$ cat config.mk
export PLATFORM = asap7
export DESIGN_NAME = apb_fabric_arbiter
export DESIGN_NICKNAME = d
export VERILOG_FILES = /design/src/rtl/apb_fabric_verif_param_pkg.sv /design/src/rtl/apb_fabric_arbiter.sv
export SDC_FILE = /design/constraint.sdc
export NUM_CORES = 1
export LEC_CHECK = 0
export BUFFER_PORTS_ARGS = -buffer_cell BUFx2_ASAP7_75t_R
export CAP_MARGIN = 20
export CORE_AREA = 1 1 20.3 20.5
export CORNER = BC
export CTS_CLUSTER_DIAMETER = 25
export DETAILED_ROUTE_END_ITERATION = 7
export DIE_AREA = 0 0 21.3 21.5
export PLACE_DENSITY_LB_ADDON = 0.12
export REMOVE_ABC_BUFFERS = 1
export SYNTH_ARGS = -nofsm -noshare
export SYNTH_HDL_FRONTEND = slang
export SYNTH_SLANG_ARGS = --single-unit
$ cat constraint.sdc
# times in ps, capacitances in fF
create_clock -name PCLK -period 290 [get_ports PCLK]
set_clock_uncertainty 20 [all_clocks]
set_input_delay 29 -clock PCLK [delete_from_list [all_inputs] [get_ports PCLK]]
set_output_delay 29 -clock PCLK [all_outputs]
set_load 1 [all_outputs]
$ cat src/rtl/apb_fabric_verif_param_pkg.sv
// rtl/apb_fabric_verif_param_pkg.sv - project-wide APB fabric address/data widths
package apb_fabric_verif_param_pkg;
  localparam int PADDR = 32;
  localparam int PDATA = 32;
endpackage

$ cat src/rtl/apb_fabric_arbiter.sv
// rtl/apb_fabric_arbiter.sv - N-to-1 round-robin APB arbiter with registered
// downstream SETUP/ACCESS sequencing and PREADY timeout.
module apb_fabric_arbiter #(
  parameter int NREQ    = 4,
  parameter int PADDR   = apb_fabric_verif_param_pkg::PADDR,
  parameter int PDATA   = apb_fabric_verif_param_pkg::PDATA,
  parameter int TIMEOUT = 256
) (
  input  logic                    PCLK,
  input  logic                    PRESETn,
  input  logic [NREQ-1:0]         s_psel,
  input  logic [NREQ-1:0]         s_penable,
  input  logic [NREQ-1:0]         s_pwrite,
  input  logic [NREQ*PADDR-1:0]   s_paddr,
  input  logic [NREQ*PDATA-1:0]   s_pwdata,
  output logic [PDATA-1:0]        s_prdata,
  output logic [NREQ-1:0]         s_pready,
  output logic [NREQ-1:0]         s_pslverr,
  output logic                    m_psel,
  output logic                    m_penable,
  output logic                    m_pwrite,
  output logic [PADDR-1:0]        m_paddr,
  output logic [PDATA-1:0]        m_pwdata,
  input  logic [PDATA-1:0]        m_prdata,
  input  logic                    m_pready,
  input  logic                    m_pslverr,
  output logic [$clog2(NREQ)-1:0] grant_id
);
  localparam int IW      = $clog2(NREQ);
  localparam int TW      = (TIMEOUT > 0) ? $clog2(TIMEOUT + 1) : 1;
  localparam int TO_LAST = (TIMEOUT > 0) ? TIMEOUT - 1 : 0;
  localparam int TO_SAT  = (TIMEOUT > 0) ? TIMEOUT : 1;

  typedef enum logic [1:0] {S_IDLE, S_SETUP, S_ACCESS, S_RESP} state_t;

  state_t            r_state;
  logic [IW-1:0]     r_rr_ptr;
  logic [IW-1:0]     r_grant;
  logic              r_pwrite;
  logic [PADDR-1:0]  r_paddr;
  logic [PDATA-1:0]  r_pwdata;
  logic              r_m_psel;
  logic              r_m_penable;
  logic [TW-1:0]     r_to_cnt;
  logic [NREQ-1:0]   r_s_pready;
  logic [NREQ-1:0]   r_s_pslverr;
  logic [PDATA-1:0]  r_s_prdata;

  logic              w_found;
  logic [IW-1:0]     w_winner;
  logic [IW:0]       w_scan;
  logic              w_sel_write;
  logic [PADDR-1:0]  w_sel_addr;
  logic [PDATA-1:0]  w_sel_wdata;
  logic [IW-1:0]     w_next_ptr;
  logic [NREQ-1:0]   w_onehot;
  logic              w_to_hit;
  logic              w_unused;

  // Scan starts at rr_ptr and wraps, so the last winner is searched last.
  always_comb begin
    w_found  = 1'b0;
    w_winner = '0;
    w_scan   = '0;
    for (int k = 0; k < NREQ; k++) begin
      w_scan = {1'b0, r_rr_ptr} + (IW + 1)'(k);
      if (w_scan >= (IW + 1)'(NREQ)) w_scan = w_scan - (IW + 1)'(NREQ);
      if (!w_found && s_psel[w_scan[IW-1:0]]) begin
        w_found  = 1'b1;
        w_winner = w_scan[IW-1:0];
      end
    end
  end

  always_comb begin
    w_sel_write = 1'b0;
    w_sel_addr  = '0;
    w_sel_wdata = '0;
    for (int i = 0; i < NREQ; i++) begin
      if (IW'(i) == w_winner) begin
        w_sel_write = s_pwrite[i];
        w_sel_addr  = s_paddr[i*PADDR +: PADDR];
        w_sel_wdata = s_pwdata[i*PDATA +: PDATA];
      end
    end
  end

  assign w_next_ptr = (w_winner == IW'(NREQ - 1)) ? '0 : w_winner + IW'(1);
  assign w_onehot   = {{(NREQ-1){1'b0}}, 1'b1} << r_grant;
  assign w_to_hit   = (TIMEOUT != 0) && (r_to_cnt == TW'(TO_LAST));
  assign w_unused   = ^s_penable;

  always_ff @(posedge PCLK or negedge PRESETn) begin
    if (!PRESETn) begin
      r_state     <= S_IDLE;
      r_rr_ptr    <= '0;
      r_grant     <= '0;
      r_pwrite    <= 1'b0;
      r_paddr     <= '0;
      r_pwdata    <= '0;
      r_m_psel    <= 1'b0;
      r_m_penable <= 1'b0;
      r_to_cnt    <= '0;
      r_s_pready  <= '0;
      r_s_pslverr <= '0;
      r_s_prdata  <= '0;
    end else begin
      r_s_pready  <= '0;
      r_s_pslverr <= '0;
      r_s_prdata  <= '0;
      case (r_state)
        S_IDLE: begin
          if (w_found) begin
            r_grant  <= w_winner;
            r_rr_ptr <= w_next_ptr;
            r_pwrite <= w_sel_write;
            r_paddr  <= w_sel_addr;
            r_pwdata <= w_sel_wdata;
            r_m_psel <= 1'b1;
            r_state  <= S_SETUP;
          end
        end
        S_SETUP: begin
          r_m_penable <= 1'b1;
          r_to_cnt    <= '0;
          r_state     <= S_ACCESS;
        end
        S_ACCESS: begin
          // m_pready takes priority over a timeout in the same cycle.
          if (m_pready) begin
            r_s_prdata  <= r_pwrite ? '0 : m_prdata;
            r_s_pslverr <= w_onehot & {NREQ{m_pslverr}};
            r_s_pready  <= w_onehot;
            r_m_psel    <= 1'b0;
            r_m_penable <= 1'b0;
            r_state     <= S_RESP;
          end else if (w_to_hit) begin
            r_s_pslverr <= w_onehot;
            r_s_pready  <= w_onehot;
            r_m_psel    <= 1'b0;
            r_m_penable <= 1'b0;
            r_state     <= S_RESP;
          end else if (r_to_cnt != TW'(TO_SAT)) begin
            r_to_cnt <= r_to_cnt + TW'(1);
          end
        end
        S_RESP:  r_state <= S_IDLE;
        default: r_state <= S_IDLE;
      endcase
    end
  end

  assign m_psel    = r_m_psel;
  assign m_penable = r_m_penable;
  assign m_pwrite  = r_m_psel & r_pwrite;
  assign m_paddr   = r_m_psel ? r_paddr : '0;
  assign m_pwdata  = r_m_psel ? r_pwdata : '0;
  assign s_pready  = r_s_pready;
  assign s_pslverr = r_s_pslverr;
  assign s_prdata  = r_s_prdata;
  assign grant_id  = r_grant;
endmodule

---- After elaboration in Yosys (flattened, before gate mapping) ----
Cells that the tools add are included.
W data, S select, Z words.
cells by class
  muxes and demuxes ....................... 56
  add/subtract/negate cells ............... 9
  magnitude comparators ................... 8
  reductions and logical operators ........ 15
  eq/ne operators ......................... 14
  bitwise logic cells ..................... 2
  shifts and indexed selects .............. 1
operators by type and width
  operator               count
  $mux W32               13
  $mux W9                3
  $mux W2                12
  $mux W4                5
  $pmux W9 S2            1
  $mux W1                15
  $lt A2 B3 Y1 const B   4
  $add A9 B1 Y9 const B  1
  $eq A9 B8 Y1 const B   1
  $ge A3 B3 Y1 const B   3
  $ne A9 B9 Y1 const B   1
  $bmux W1 S2            4
  $ne A2 B2 Y1 const B   4
  $pmux W2 S4            1
  $sub A2 B1 Y2 const B  4
  $add A2 B2 Y3 const B  2
  $eq A2 B2 Y1 const B   3
  $reduce_and A2 Y1      3
  $and A4 B4 Y4          1
  $eq A2 B2 Y1 const A   2
  $logic_not A2 Y1       2
  $pmux W1 S2            2
  $reduce_and A4 Y1      1
  $reduce_bool A2 Y1     2
  11 further kinds       15
word-level totals
  input port bits ......................... 304
  register bits ........................... 122
  word-level logic and storage cells ...... 117

---- Depth between registers and ports, before layout ----
Gate-level depths: netlist of the first run.
  depth in word-level cells ............... 19
  depth in mapped cells ................... 7
  mapped depth without buffers ............ 5

---- Least setup slack after synthesis of the first run ----
OpenSTA, ideal clock, no wires.
  kind .................................... reg-to-reg
  start point ............................. register r_rr_ptr[0]
  end point ............................... register r_paddr[0]
  period minus slack after synthesis ...... 231.0 ps
  cell stages (with the launch flop) ...... 8
  setup slack ............................. 59.0 ps
  data required time ...................... 255.1 ps
  setup time .............................. 14.9 ps
  arrival ................................. 196.1 ps
  cell sequence ........................... DFFASRHQNx1 > INVx1 > AND4x1 > BUFx3 > BUFx2 > OA31x2 > OA21x2 > AO221x1
between the ends
  word-level cells in the longest chain between the ends .. 19
  elaborated cells on any way between the ends .. 46
ends and longest elaborated chain
  item                                                                    line                       source
  start: declaration                                                      apb_fabric_arbiter.sv:37   logic [IW-1:0] r_rr_ptr;
  start signal: assignment                                                apb_fabric_arbiter.sv:115  r_rr_ptr <= w_next_ptr;
  parallel branches: the longest is 19 deep, another holds $add A2 B1 Y3  n/a
  end signal: assignment                                                  apb_fabric_arbiter.sv:117  r_paddr <= w_sel_addr;
  end: declaration                                                        apb_fabric_arbiter.sv:40   logic [PADDR-1:0] r_paddr;
Several ways; the timed one is not identified. The select of a mux whose other input is x is not followed.
A chain may end at the register's enable or synchronous reset.

---- Worst setup path after layout of the first run ----
  start point ............................. register r_rr_ptr[0]
  end point ............................... register r_paddr[6]
The elaborated chain is that of the path after synthesis.

==> flow_metrics.py, run 1 <==
metrics = {
    "logic_synthesis": {
        "synthTopCellsByArea": "DFFASRHQNx1_ASAP7_75t_R (37%), OA211x2_ASAP7_75t_R (13%), OA31x2_ASAP7_75t_R (8.1%), AO221x1_ASAP7_75t_R (7.7%), AO21x1_ASAP7_75t_R (6.5%)",
        "netlist.area_leader.share_pct": 37.2,
        "yosys-top-cells-count": "OA211x2_ASAP7_75t_R (135), DFFASRHQNx1_ASAP7_75t_R (122), INVx1_ASAP7_75t_R (107)",
        "ys_ff_latch": 122,
        "synth.lib_cells_used.distinct": 29,
        "synth.yosys.seq_area_share_pct": 37.2,
        "async_reset_ff_share_pct": 100,
        "synthesis.instances": 906,
        "mappedNetlistArea_sq_um": 124,
        "yosys.cell_count.top_type": "OA211x2_ASAP7_75t_R",
        "number_of_warnings_printed_during_yosys_synthesis": 1,
        "ys_dominant_reg_cell": "DFFASRHQNx1_ASAP7_75t_R",
        "synth.avg_cell_area_sq_um": 0.137,
        "synthDominantAreaCellType": "DFFASRHQNx1_ASAP7_75t_R",
    },
    "clock_tree": {
        "insertion_delay_ps": 64,
        "cts_tree": "built",
        "clock_edge_transition_at_the_registers_on_the_reported_setup_and_hold_paths_ps": 12,
        "clock_tree.root_cell": "BUFx4_ASAP7_75t_R",
        "clockBufferDepth": 2,
        "cts.sink_count": 122,
        "ctsHtreeMaxLevel": 4,
        "cts-buffers-inserted": 17,
    },
    "routing": {
        "vias": 13400,
        "post-route-drc-count": 0,
        "route.detailed.vias_per_inst": 6.65,
        "drt_pass1_iterations": 4,
        "drtIter0Drc": 389,
        "routed_wire_length_um": 4540,
        "final_antenna_net_count": 0,
        "wl_per_cell_um": 2.25,
    },
    "sta": {
        "final_max_slew_viol_count": 0,
        "setup_viol": 0,
        "min_period_over_period_pct": 97.7,
        "finalWorstPathRequiredPeriod_ps": 283,
        "grt_setup_unrepaired": "false",
        "report.final.hold_viol_count": 0,
        "timing.final.ws_setup_ps": 6.59,
        "slew_headroom_pct": 52.0,
        "worst-slew-pin-transition_ps": 154,
        "clock.fmax_mhz": 3530,
    },
    "floorplanning": {
        "ios": 413,
        "floorplan.die_area_sq_um": 458,
        "die_height_um": 21.5,
        "design.core.area_sq_um": 369,
        "num_rows": 71,
        "initial_utilization_pct": 33.8,
        "die_width_um": 21.3,
    },
    "setup_path": {
        "ff2ff_path_depth": 8,
        "timing.setup.critical_path_class": "flop to flop",
        "worstSetupStartpointType": "flop",
        "crit_chain": "BUFx3 -> AO21x2 -> BUFx6f -> OA211x2 -> AO21x1 -> BUFx2 -> AO221x1 -> BUFx2",
        "worstSetupStartpoint": "r_rr_ptr[0]",
        "critPathMostFrequentCell": "BUFx2_ASAP7_75t_R",
        "regToRegSetupSlack_ps": 7,
        "slowest_stage": "DFFASRHQNx1_ASAP7_75t_R",
        "endpoint": "r_paddr[6]",
        "setup.worst_path.end_class": "flop",
        "critical_path.max_fanout": 49,
        "data_required_time_at_the_worst_endpoint_ps": 328,
        "timing.rr.start": "r_rr_ptr[0]",
        "cp_slowest_stage_delay_ps": 53,
        "endpoint_of_the_worst_slack_reg_to_reg_timing_path": "r_paddr[6]",
        "data_arrival_time_at_the_worst_slack_endpoint_ps": 321,
    },
    "placed_design": {
        "pre_cts_slack_ps": 31.2,
        "numPortBuffers": 408,
        "dpl.hpwl_um": 3030,
        "gpl.final_weighted_congestion": 0.566,
        "placement.cell_area_sq_um": 160,
    },
    "status": {
        "outcome": "finished clean",
    },
    "pwr": {
        "power_leakage_nw": 102,
        "max-vdd-ir-drop_v": 0.00722,
        "cellPowerDensity_nw_per_um2": 21900,
    },
    "global_routing": {
        "grt_overflow": 0,
        "grt_first_pass_wirelength_um": 6510,
        "groute.usage.overall_pct": 11.3,
        "grt_start_max_net_pins": 50,
        "number_of_global_route_vias_before_repair": 12400,
    },
    "hold_path": {
        "hp-start": "s_pwdata[33]",
        "worst_hold_path_type": "input port to flop",
    },
    "run": {
        "max_cap_violations": 0,
    },
    "final_layout": {
        "post-route-cell-area_sq_um": 201,
        "n_fill_cell": 2058,
        "synthToLayoutAreaGrowth_pct": 61.5,
        "insertedDiodeCount": 0,
        "layout-drive-gt1-share_pct": 65.3,
        "design.final.nets": 2168,
    },
}
## kinds of logic (layout without fill, tap and decap cells)
logic type / after synthesis / count (layout) / synth area share [%]
buffers and inverters: 209 / 1057 / 9.98
and+or+nand+nor: 174 / 174 / 12.6
xor gates and xnor gates: 1 / 1 / 0.129
DFF: 122 / 122 / 37.2
AOI/OAI and AO/OA: 399 / 401 / 40.1
other: 1 / 122 / 0.0351
## report_power, final
| group | internal, mW | switching (mW) | leakage [nW] |
|---|---|---|---|
| Clock | 0.405 | 0.323 | 4.64 |
| Combinational | 1.45 | 1.17 | 84.4 |
| Sequential | 0.861 | 0.190 | 13.3 |
## state kept, by name, indices dropped and copies added, names as in the netlist
name       count
r_paddr       32
r_pwdata      32
s_prdata      32
r_to_cnt       9
s_pready       4
s_pslverr      4
grant_id       2
r_rr_ptr       2
r_state        2
m_penable      1
m_psel         1
r_pwrite       1
## critical path, delay by kind of cell, from the launching register on
kind                   cells  cell delay [ps]
flip-flops                 1               53
buffers and inverters      4               76
AO/OA/AOI/OAI              4              105
## metal layers
layer  track usage [%]  up-vias  wire length, um
M3                21.9      924             2120
M4                5.87      237              539
M1                   -     5094                -
M7                   0        -                4
M6                   0        4                0
M5                5.37        6              310
M2                22.8     7153             1570
## cell type report
class / count / area (sq um) / share of cell area, %
tie: 122 / 5.34 / 2.65
inverter: 107 / 4.68 / 2.33
clock inverter: 13 / 2.08 / 1.04
timing repair buffer: 918 / 68.6 / 34.1
multi-input combinational: 576 / 66.1 / 32.9
sequential: 122 / 46.2 / 23.0
clock buffer: 19 / 3.83 / 1.91
tap: 142 / 4.14 / 2.06
## through the flow
stage	TNS (ps)	power, mW	std cells	utilization, %	hold slack, ps
after floorplan	-14942	2.62	925	-	-7.90
after global placement	0	3.19	1510	43.5	17.5
after detailed placement	0	3.20	1510	43.5	17.2
after CTS	0	4.26	1852	51.2	-26.9
after global routing	0	4.57	2019	54.5	-0.123
final	0	4.40	2019	54.5	1.73
## worst min-delay path by stage
stage                   endpoint  depth (start not counted)
floorplan            grant_id[0]                          0
global placement    r_pwdata[24]                          1
detailed placement  r_pwdata[24]                          1
CTS                  r_paddr[28]                          3
global route         r_pwdata[1]                          5
finish               r_pwdata[1]                          5
## cells in the final DEF (no fill, tap or decap), drive strengths merged, types with 7 or more instances in the layout
cell	instances
AO221	66
AND3	15
AND2	36
INV	116
BUF	937
OA31	46
AND4	7
DFFASRHQN	122
OA211	136
NOR2	88
OR3	10
AO21	93
TIEHI	122
OA21	48
## repair_timing
action | in CTS | in global routing
hold endpoints to repair | 151 | 88
gates resized for setup | 0 | 1
setup buffers | 0 | 6
hold buffers | 310 | 159
endpoints found under the setup margin | 0 | 13
Note: power is estimated with default switching activity, not from simulation.
==> run 2: changes to the inputs <==
- GPL_TIMING_DRIVEN: not set -> 0
==> flow_metrics.py, run 2 (synthesis results as in run 1) <==
metrics = {
    "sta": {
        "report.final.hold_viol_count": 0,
        "clock.fmax_mhz": 3400,
        "fin_hold_ws_ps": 3.64,
        "finalWorstPathRequiredPeriod_ps": 294,
        "timing.setup.tns_ps": -41.4,
        "final_max_slew_viol_count": 0,
        "timing.final.ws_setup_ps": -3.89,
        "min_period_over_period_pct": 101,
        "slew_headroom_pct": 51.5,
        "setup_viol": 20,
        "worst-slew-pin-transition_ps": 155,
    },
    "setup_path": {
        "worstSetupStartpoint": "r_rr_ptr[1]",
        "regToRegSetupSlack_ps": -4,
        "data_required_time_at_the_worst_endpoint_ps": 318,
        "data_arrival_time_at_the_worst_slack_endpoint_ps": 322,
        "timing.setup.critical_path_class": "flop to flop",
        "timing.rr.start": "r_rr_ptr[1]",
        "worstSetupStartpointType": "flop",
        "setup.worst_path.end_class": "flop",
        "critical_path.max_fanout": 33,
    },
    "floorplanning": {
        "design.core.area_sq_um": 369,
        "ios": 413,
        "initial_utilization_pct": 33.8,
        "die_height_um": 21.5,
        "floorplan.die_area_sq_um": 458,
        "num_rows": 71,
        "die_width_um": 21.3,
    },
    "placed_design": {
        "dpl.hpwl_um": 2950,
        "numPlacedInstances": 1496,
        "numPortBuffers": 408,
        "placement.cell_area_sq_um": 162,
        "pre_cts_slack_ps": -99.0,
        "gpl.final_weighted_congestion": 0.554,
    },
    "global_routing": {
        "groute.usage.overall_pct": 11.7,
        "grt_start_max_net_pins": 59,
        "grtUsagem2_pct": 23.3,
        "number_of_global_route_vias_before_repair": 12300,
        "global_route.usage.m4_pct": 6.32,
        "m3_usage_pct": 22.5,
        "grt.busiest_layer": "M2",
        "grt_first_pass_wirelength_um": 6650,
        "grt_overflow": 0,
    },
    "routing": {
        "drtIter0Drc": 313,
        "wl_per_cell_um": 2.27,
        "vias": 14300,
        "route.detailed.vias_per_inst": 6.71,
        "m4_routed_length_um": 588,
        "wirelength_m2_um": 1610,
        "post-route-drc-count": 0,
        "drt_pass1_iterations": 4,
        "final_antenna_net_count": 0,
        "m3_length_um": 2300,
        "routed_wire_length_um": 4810,
    },
    "final_layout": {
        "layout-drive-gt1-share_pct": 67.2,
        "n_fill_cell": 1890,
        "post_route_core_utilization_pct": 57.3,
        "insertedDiodeCount": 0,
        "leading_cell_types_in_the_layout_fill_and_taps_excluded": "BUFx2_ASAP7_75t_R (984), OA211x2_ASAP7_75t_R (139), DFFASRHQNx1_ASAP7_75t_R (122), TIEHIx1_ASAP7_75t_R (122), INVx1_ASAP7_75t_R (107)",
        "seq_area_sq_um": 46.2,
        "synthToLayoutAreaGrowth_pct": 69.7,
        "final-instance-count-excl-fill": 2124,
        "most_common_library_cell_in_the_layout_ignoring_fill_and_taps": "BUFx2_ASAP7_75t_R",
        "design.final.nets": 2273,
        "area_taken_by_multi_input_logic_gates_sq_um": 67.0,
        "post-route-cell-area_sq_um": 211,
    },
    "pwr": {
        "power_leakage_nw": 112,
        "design_power_total_mw": 4.34,
        "cellPowerDensity_nw_per_um2": 20500,
        "max-vdd-ir-drop_v": 0.00566,
    },
    "clock_tree": {
        "cts.sink_count": 122,
        "insertion_delay_ps": 63,
        "cts_tree": "built",
        "cts-buffers-inserted": 17,
        "ctsHtreeMaxLevel": 4,
        "clock_tree.root_cell": "BUFx4_ASAP7_75t_R",
        "clock_edge_transition_at_the_registers_on_the_reported_setup_and_hold_paths_ps": 14,
        "clockBufferDepth": 2,
    },
    "hold_path": {
        "hp-start": "m_prdata[7]",
        "worst_hold_path_type": "input port to flop",
    },
    "status": {
        "outcome": "complete, but fails checks",
        "violations_in_the_final_reports": "negative setup slack",
    },
    "run": {
        "max_cap_violations": 0,
    },
}
[run 2: cell count changes in the layout (fill, tap and decap cells not counted), sizes merged]
cell,change
AO21,+1
AO221,+1
BUF,+100
CKINVDC,-4
INV,+3
OA211,+3
OR3,+1
[run 2: timing repair]
| action | in CTS | in global routing |
|---|---|---|
| pin swaps | 4 | 4 |
| gates cloned | 6 | 2 |
| hold buffers | 310 | 265 |
| gates resized for setup | 3 | 0 |
| setup buffers | 4 | 9 |
| endpoints found under the hold margin | 181 | 90 |
| setup endpoints to repair | 85 | 54 |
[run 2: final timing paths]
check	to	cells past startpoint
worst max-delay path	r_pwdata[25]	8
worst min-delay path	s_prdata[7]	6
worst max register to register	r_pwdata[25]	8
worst min register to register	m_penable	1
max in group asynchronous	r_paddr[15]	6
min in group asynchronous	r_pwdata[24]	5
[run 2: routing by layer]
metal	vias to the layer above	part of all wire (%)
M1	5320	-
M6	2	0
M7	-	0.062
M4	285	12
M5	6	6.5
M3	1062	48
M2	7578	33
[run 2: cell type report]
class / count / share of cell area (%)
flip-flops and latches: 122 / 21.9
well taps: 142 / 1.96
clock buffers: 20 / 1.77
clock inverters: 12 / 0.511
tie cells: 122 / 2.53
inverters: 107 / 2.22
repair buffers: 1017 / 37.4
multi-input cells: 582 / 31.7
[run 2: where the power goes]
part	switching [mW]	internal [mW]	total, mW
sequential	0.183	0.860	1.04
combinational	1.19	1.42	2.61
clock	0.307	0.384	0.691
[run 2: worst max-delay path, stage by stage, from the launching register on]
cell	delay, ps
DFFASRHQNx1_ASAP7_75t_R	56
INVx1_ASAP7_75t_R	21
AND4x2_ASAP7_75t_R	35
BUFx3_ASAP7_75t_R	19
BUFx16f_ASAP7_75t_R	17
OA31x2_ASAP7_75t_R	38
OA21x2_ASAP7_75t_R	15
BUFx2_ASAP7_75t_R	13
AO221x1_ASAP7_75t_R	14
==> run 3: changes to the inputs <==
- CORE_AREA: 1 1 20.3 20.5 -> 1 1 21.5 21.7
- DIE_AREA: 0 0 21.3 21.5 -> 0 0 22.5 22.7
- MAX_ROUTING_LAYER: not set -> M5
==> flow_metrics.py, run 3 (synthesis results as in run 1) <==
metrics = {
    "status": {
        "outcome": "complete, but fails checks",
        "violations_in_the_final_reports": "negative setup slack",
    },
    "sta": {
        "finalWorstPathRequiredPeriod_ps": 292,
        "timing.final.ws_setup_ps": -1.65,
        "min_period_over_period_pct": 101,
        "final_max_slew_viol_count": 0,
        "report.final.hold_viol_count": 0,
        "worst-slew-pin-transition_ps": 167,
        "clock.fmax_mhz": 3430,
        "timing.setup.tns_ps": -3.29,
        "slew_headroom_pct": 47.7,
        "grt_setup_unrepaired": "false",
        "setup_viol": 2,
    },
    "setup_path": {
        "data_required_time_at_the_worst_endpoint_ps": 331,
        "timing.rr.start": "r_rr_ptr[0]",
        "worstSetupStartpointType": "flop",
        "timing.setup.critical_path_class": "flop to flop",
        "setup.worst_path.end_class": "flop",
        "regToRegSetupSlack_ps": -2,
        "worstSetupStartpoint": "r_rr_ptr[0]",
        "data_arrival_time_at_the_worst_slack_endpoint_ps": 332,
        "endpoint_of_the_worst_slack_reg_to_reg_timing_path": "r_pwdata[28]",
        "critical_path.max_fanout": 45,
        "ff2ff_path_depth": 9,
    },
    "pwr": {
        "design_power_total_mw": 4.45,
        "power_leakage_nw": 111,
        "max-vdd-ir-drop_v": 0.00724,
        "cellPowerDensity_nw_per_um2": 21100,
    },
    "final_layout": {
        "leading_cell_types_in_the_layout_fill_and_taps_excluded": "BUFx2_ASAP7_75t_R (970), OA211x2_ASAP7_75t_R (139), DFFASRHQNx1_ASAP7_75t_R (122), TIEHIx1_ASAP7_75t_R (122), INVx1_ASAP7_75t_R (107)",
        "insertedDiodeCount": 0,
        "design.final.nets": 2253,
        "layout-drive-gt1-share_pct": 66.9,
        "post-route-cell-area_sq_um": 211,
        "synthToLayoutAreaGrowth_pct": 69.4,
        "most_common_library_cell_in_the_layout_ignoring_fill_and_taps": "BUFx2_ASAP7_75t_R",
        "final-instance-count-excl-fill": 2113,
    },
    "clock_tree": {
        "cts.sink_count": 122,
        "cts_tree": "built",
        "cts-buffers-inserted": 17,
        "ctsHtreeMaxLevel": 4,
        "clockBufferDepth": 2,
        "clock_edge_transition_at_the_registers_on_the_reported_setup_and_hold_paths_ps": 11,
        "clock_tree.root_cell": "BUFx4_ASAP7_75t_R",
        "insertion_delay_ps": 64,
    },
    "placed_design": {
        "gpl.final_weighted_congestion": 0.601,
        "numPortBuffers": 408,
        "placement.cell_area_sq_um": 163,
        "pre_cts_slack_ps": -109,
        "numPlacedInstances": 1507,
        "dpl.hpwl_um": 3050,
    },
    "hold_path": {
        "hold-path-cell-count": 5,
        "hp-start": "s_paddr[30]",
        "hold_path_end": "r_paddr[30]",
        "worst_hold_path_type": "input port to flop",
    },
    "global_routing": {
        "number_of_global_route_vias_before_repair": 12000,
        "groute.usage.overall_pct": 13.6,
        "grt_first_pass_wirelength_um": 6640,
        "grt_overflow": 0,
        "grt_start_max_net_pins": 65,
    },
    "floorplanning": {
        "die_height_um": 22.7,
        "initial_utilization_pct": 29.6,
        "design.core.area_sq_um": 420,
        "num_rows": 76,
        "floorplan.die_area_sq_um": 511,
        "ios": 413,
        "die_width_um": 22.5,
    },
    "routing": {
        "route.detailed.vias_per_inst": 6.68,
        "post-route-drc-count": 0,
        "vias": 14100,
        "drt_pass1_iterations": 4,
        "drtIter0Drc": 283,
        "final_antenna_net_count": 0,
        "routed_wire_length_um": 4860,
        "wl_per_cell_um": 2.30,
    },
    "run": {
        "max_cap_violations": 0,
    },
}
## run 3: cell types whose count changed in the layout (fill, tap and decap cells not counted), sizes merged
cell and change:
NOR2 +1, INV -9, BUF -11, AO21 -1, AO221 -1
## run 3: what timing repair did
action	4_1_cts	5_1_grt
pin swaps	3	4
gates cloned	3	4
setup endpoints to repair	67	52
hold buffers	311	249
resized for setup	3	0
hold endpoints to repair	196	89
setup buffers	3	5
## run 3: area by class of cell
cell class,instances,area (sq um)
flip-flops and latches,122,46.2
well taps,152,4.43
inverters,107,4.68
clock buffers,28,5.16
tie cells,122,5.34
multi-input cells,581,66.8
fillers,2217,209
repair buffers,998,77.9
clock inverters,3,0.277
## run 3: metrics by stage
step           util [%]  hold slack (ps)
2_1_floorplan         -            -7.90
3_3_place_gp       37.2             18.5
3_5_place_dp       38.8             18.8
4_1_cts            45.7            -24.8
5_1_grt            50.2           0.0169
6_report           50.2             2.61
## run 3: worst max path at each step
stage	to
final	r_pwdata[28]
after global routing	r_paddr[18]
after CTS	r_paddr[0]
after detailed placement	r_pwdata[25]
after global placement	r_rr_ptr[1]
after floorplan	r_rr_ptr[1]
## run 3: critical path, stage by stage, from the launching register on
cell                     delay, ps
DFFASRHQNx1_ASAP7_75t_R         46
BUFx3_ASAP7_75t_R               19
AO21x2_ASAP7_75t_R              26
BUFx16f_ASAP7_75t_R             21
BUFx16f_ASAP7_75t_R             29
OA211x2_ASAP7_75t_R             33
AO21x1_ASAP7_75t_R              17
BUFx2_ASAP7_75t_R               14
AO221x1_ASAP7_75t_R             19
BUFx2_ASAP7_75t_R               14
## run 3: where the power goes
| group | switching [mW] | internal (mW) |
|---|---|---|
| registers | 0.181 | 0.861 |
| clock network | 0.272 | 0.492 |
| logic | 1.20 | 1.44 |
## run 3: per-layer routing
metal  wire [um]  vias up  track usage, %
M7             0        -               -
M6             0        0               -
M5           252        0            4.15
M4           546      243            5.07
M3          2300      975            20.0
M2          1770     7612            22.2
M1             -     5275               -
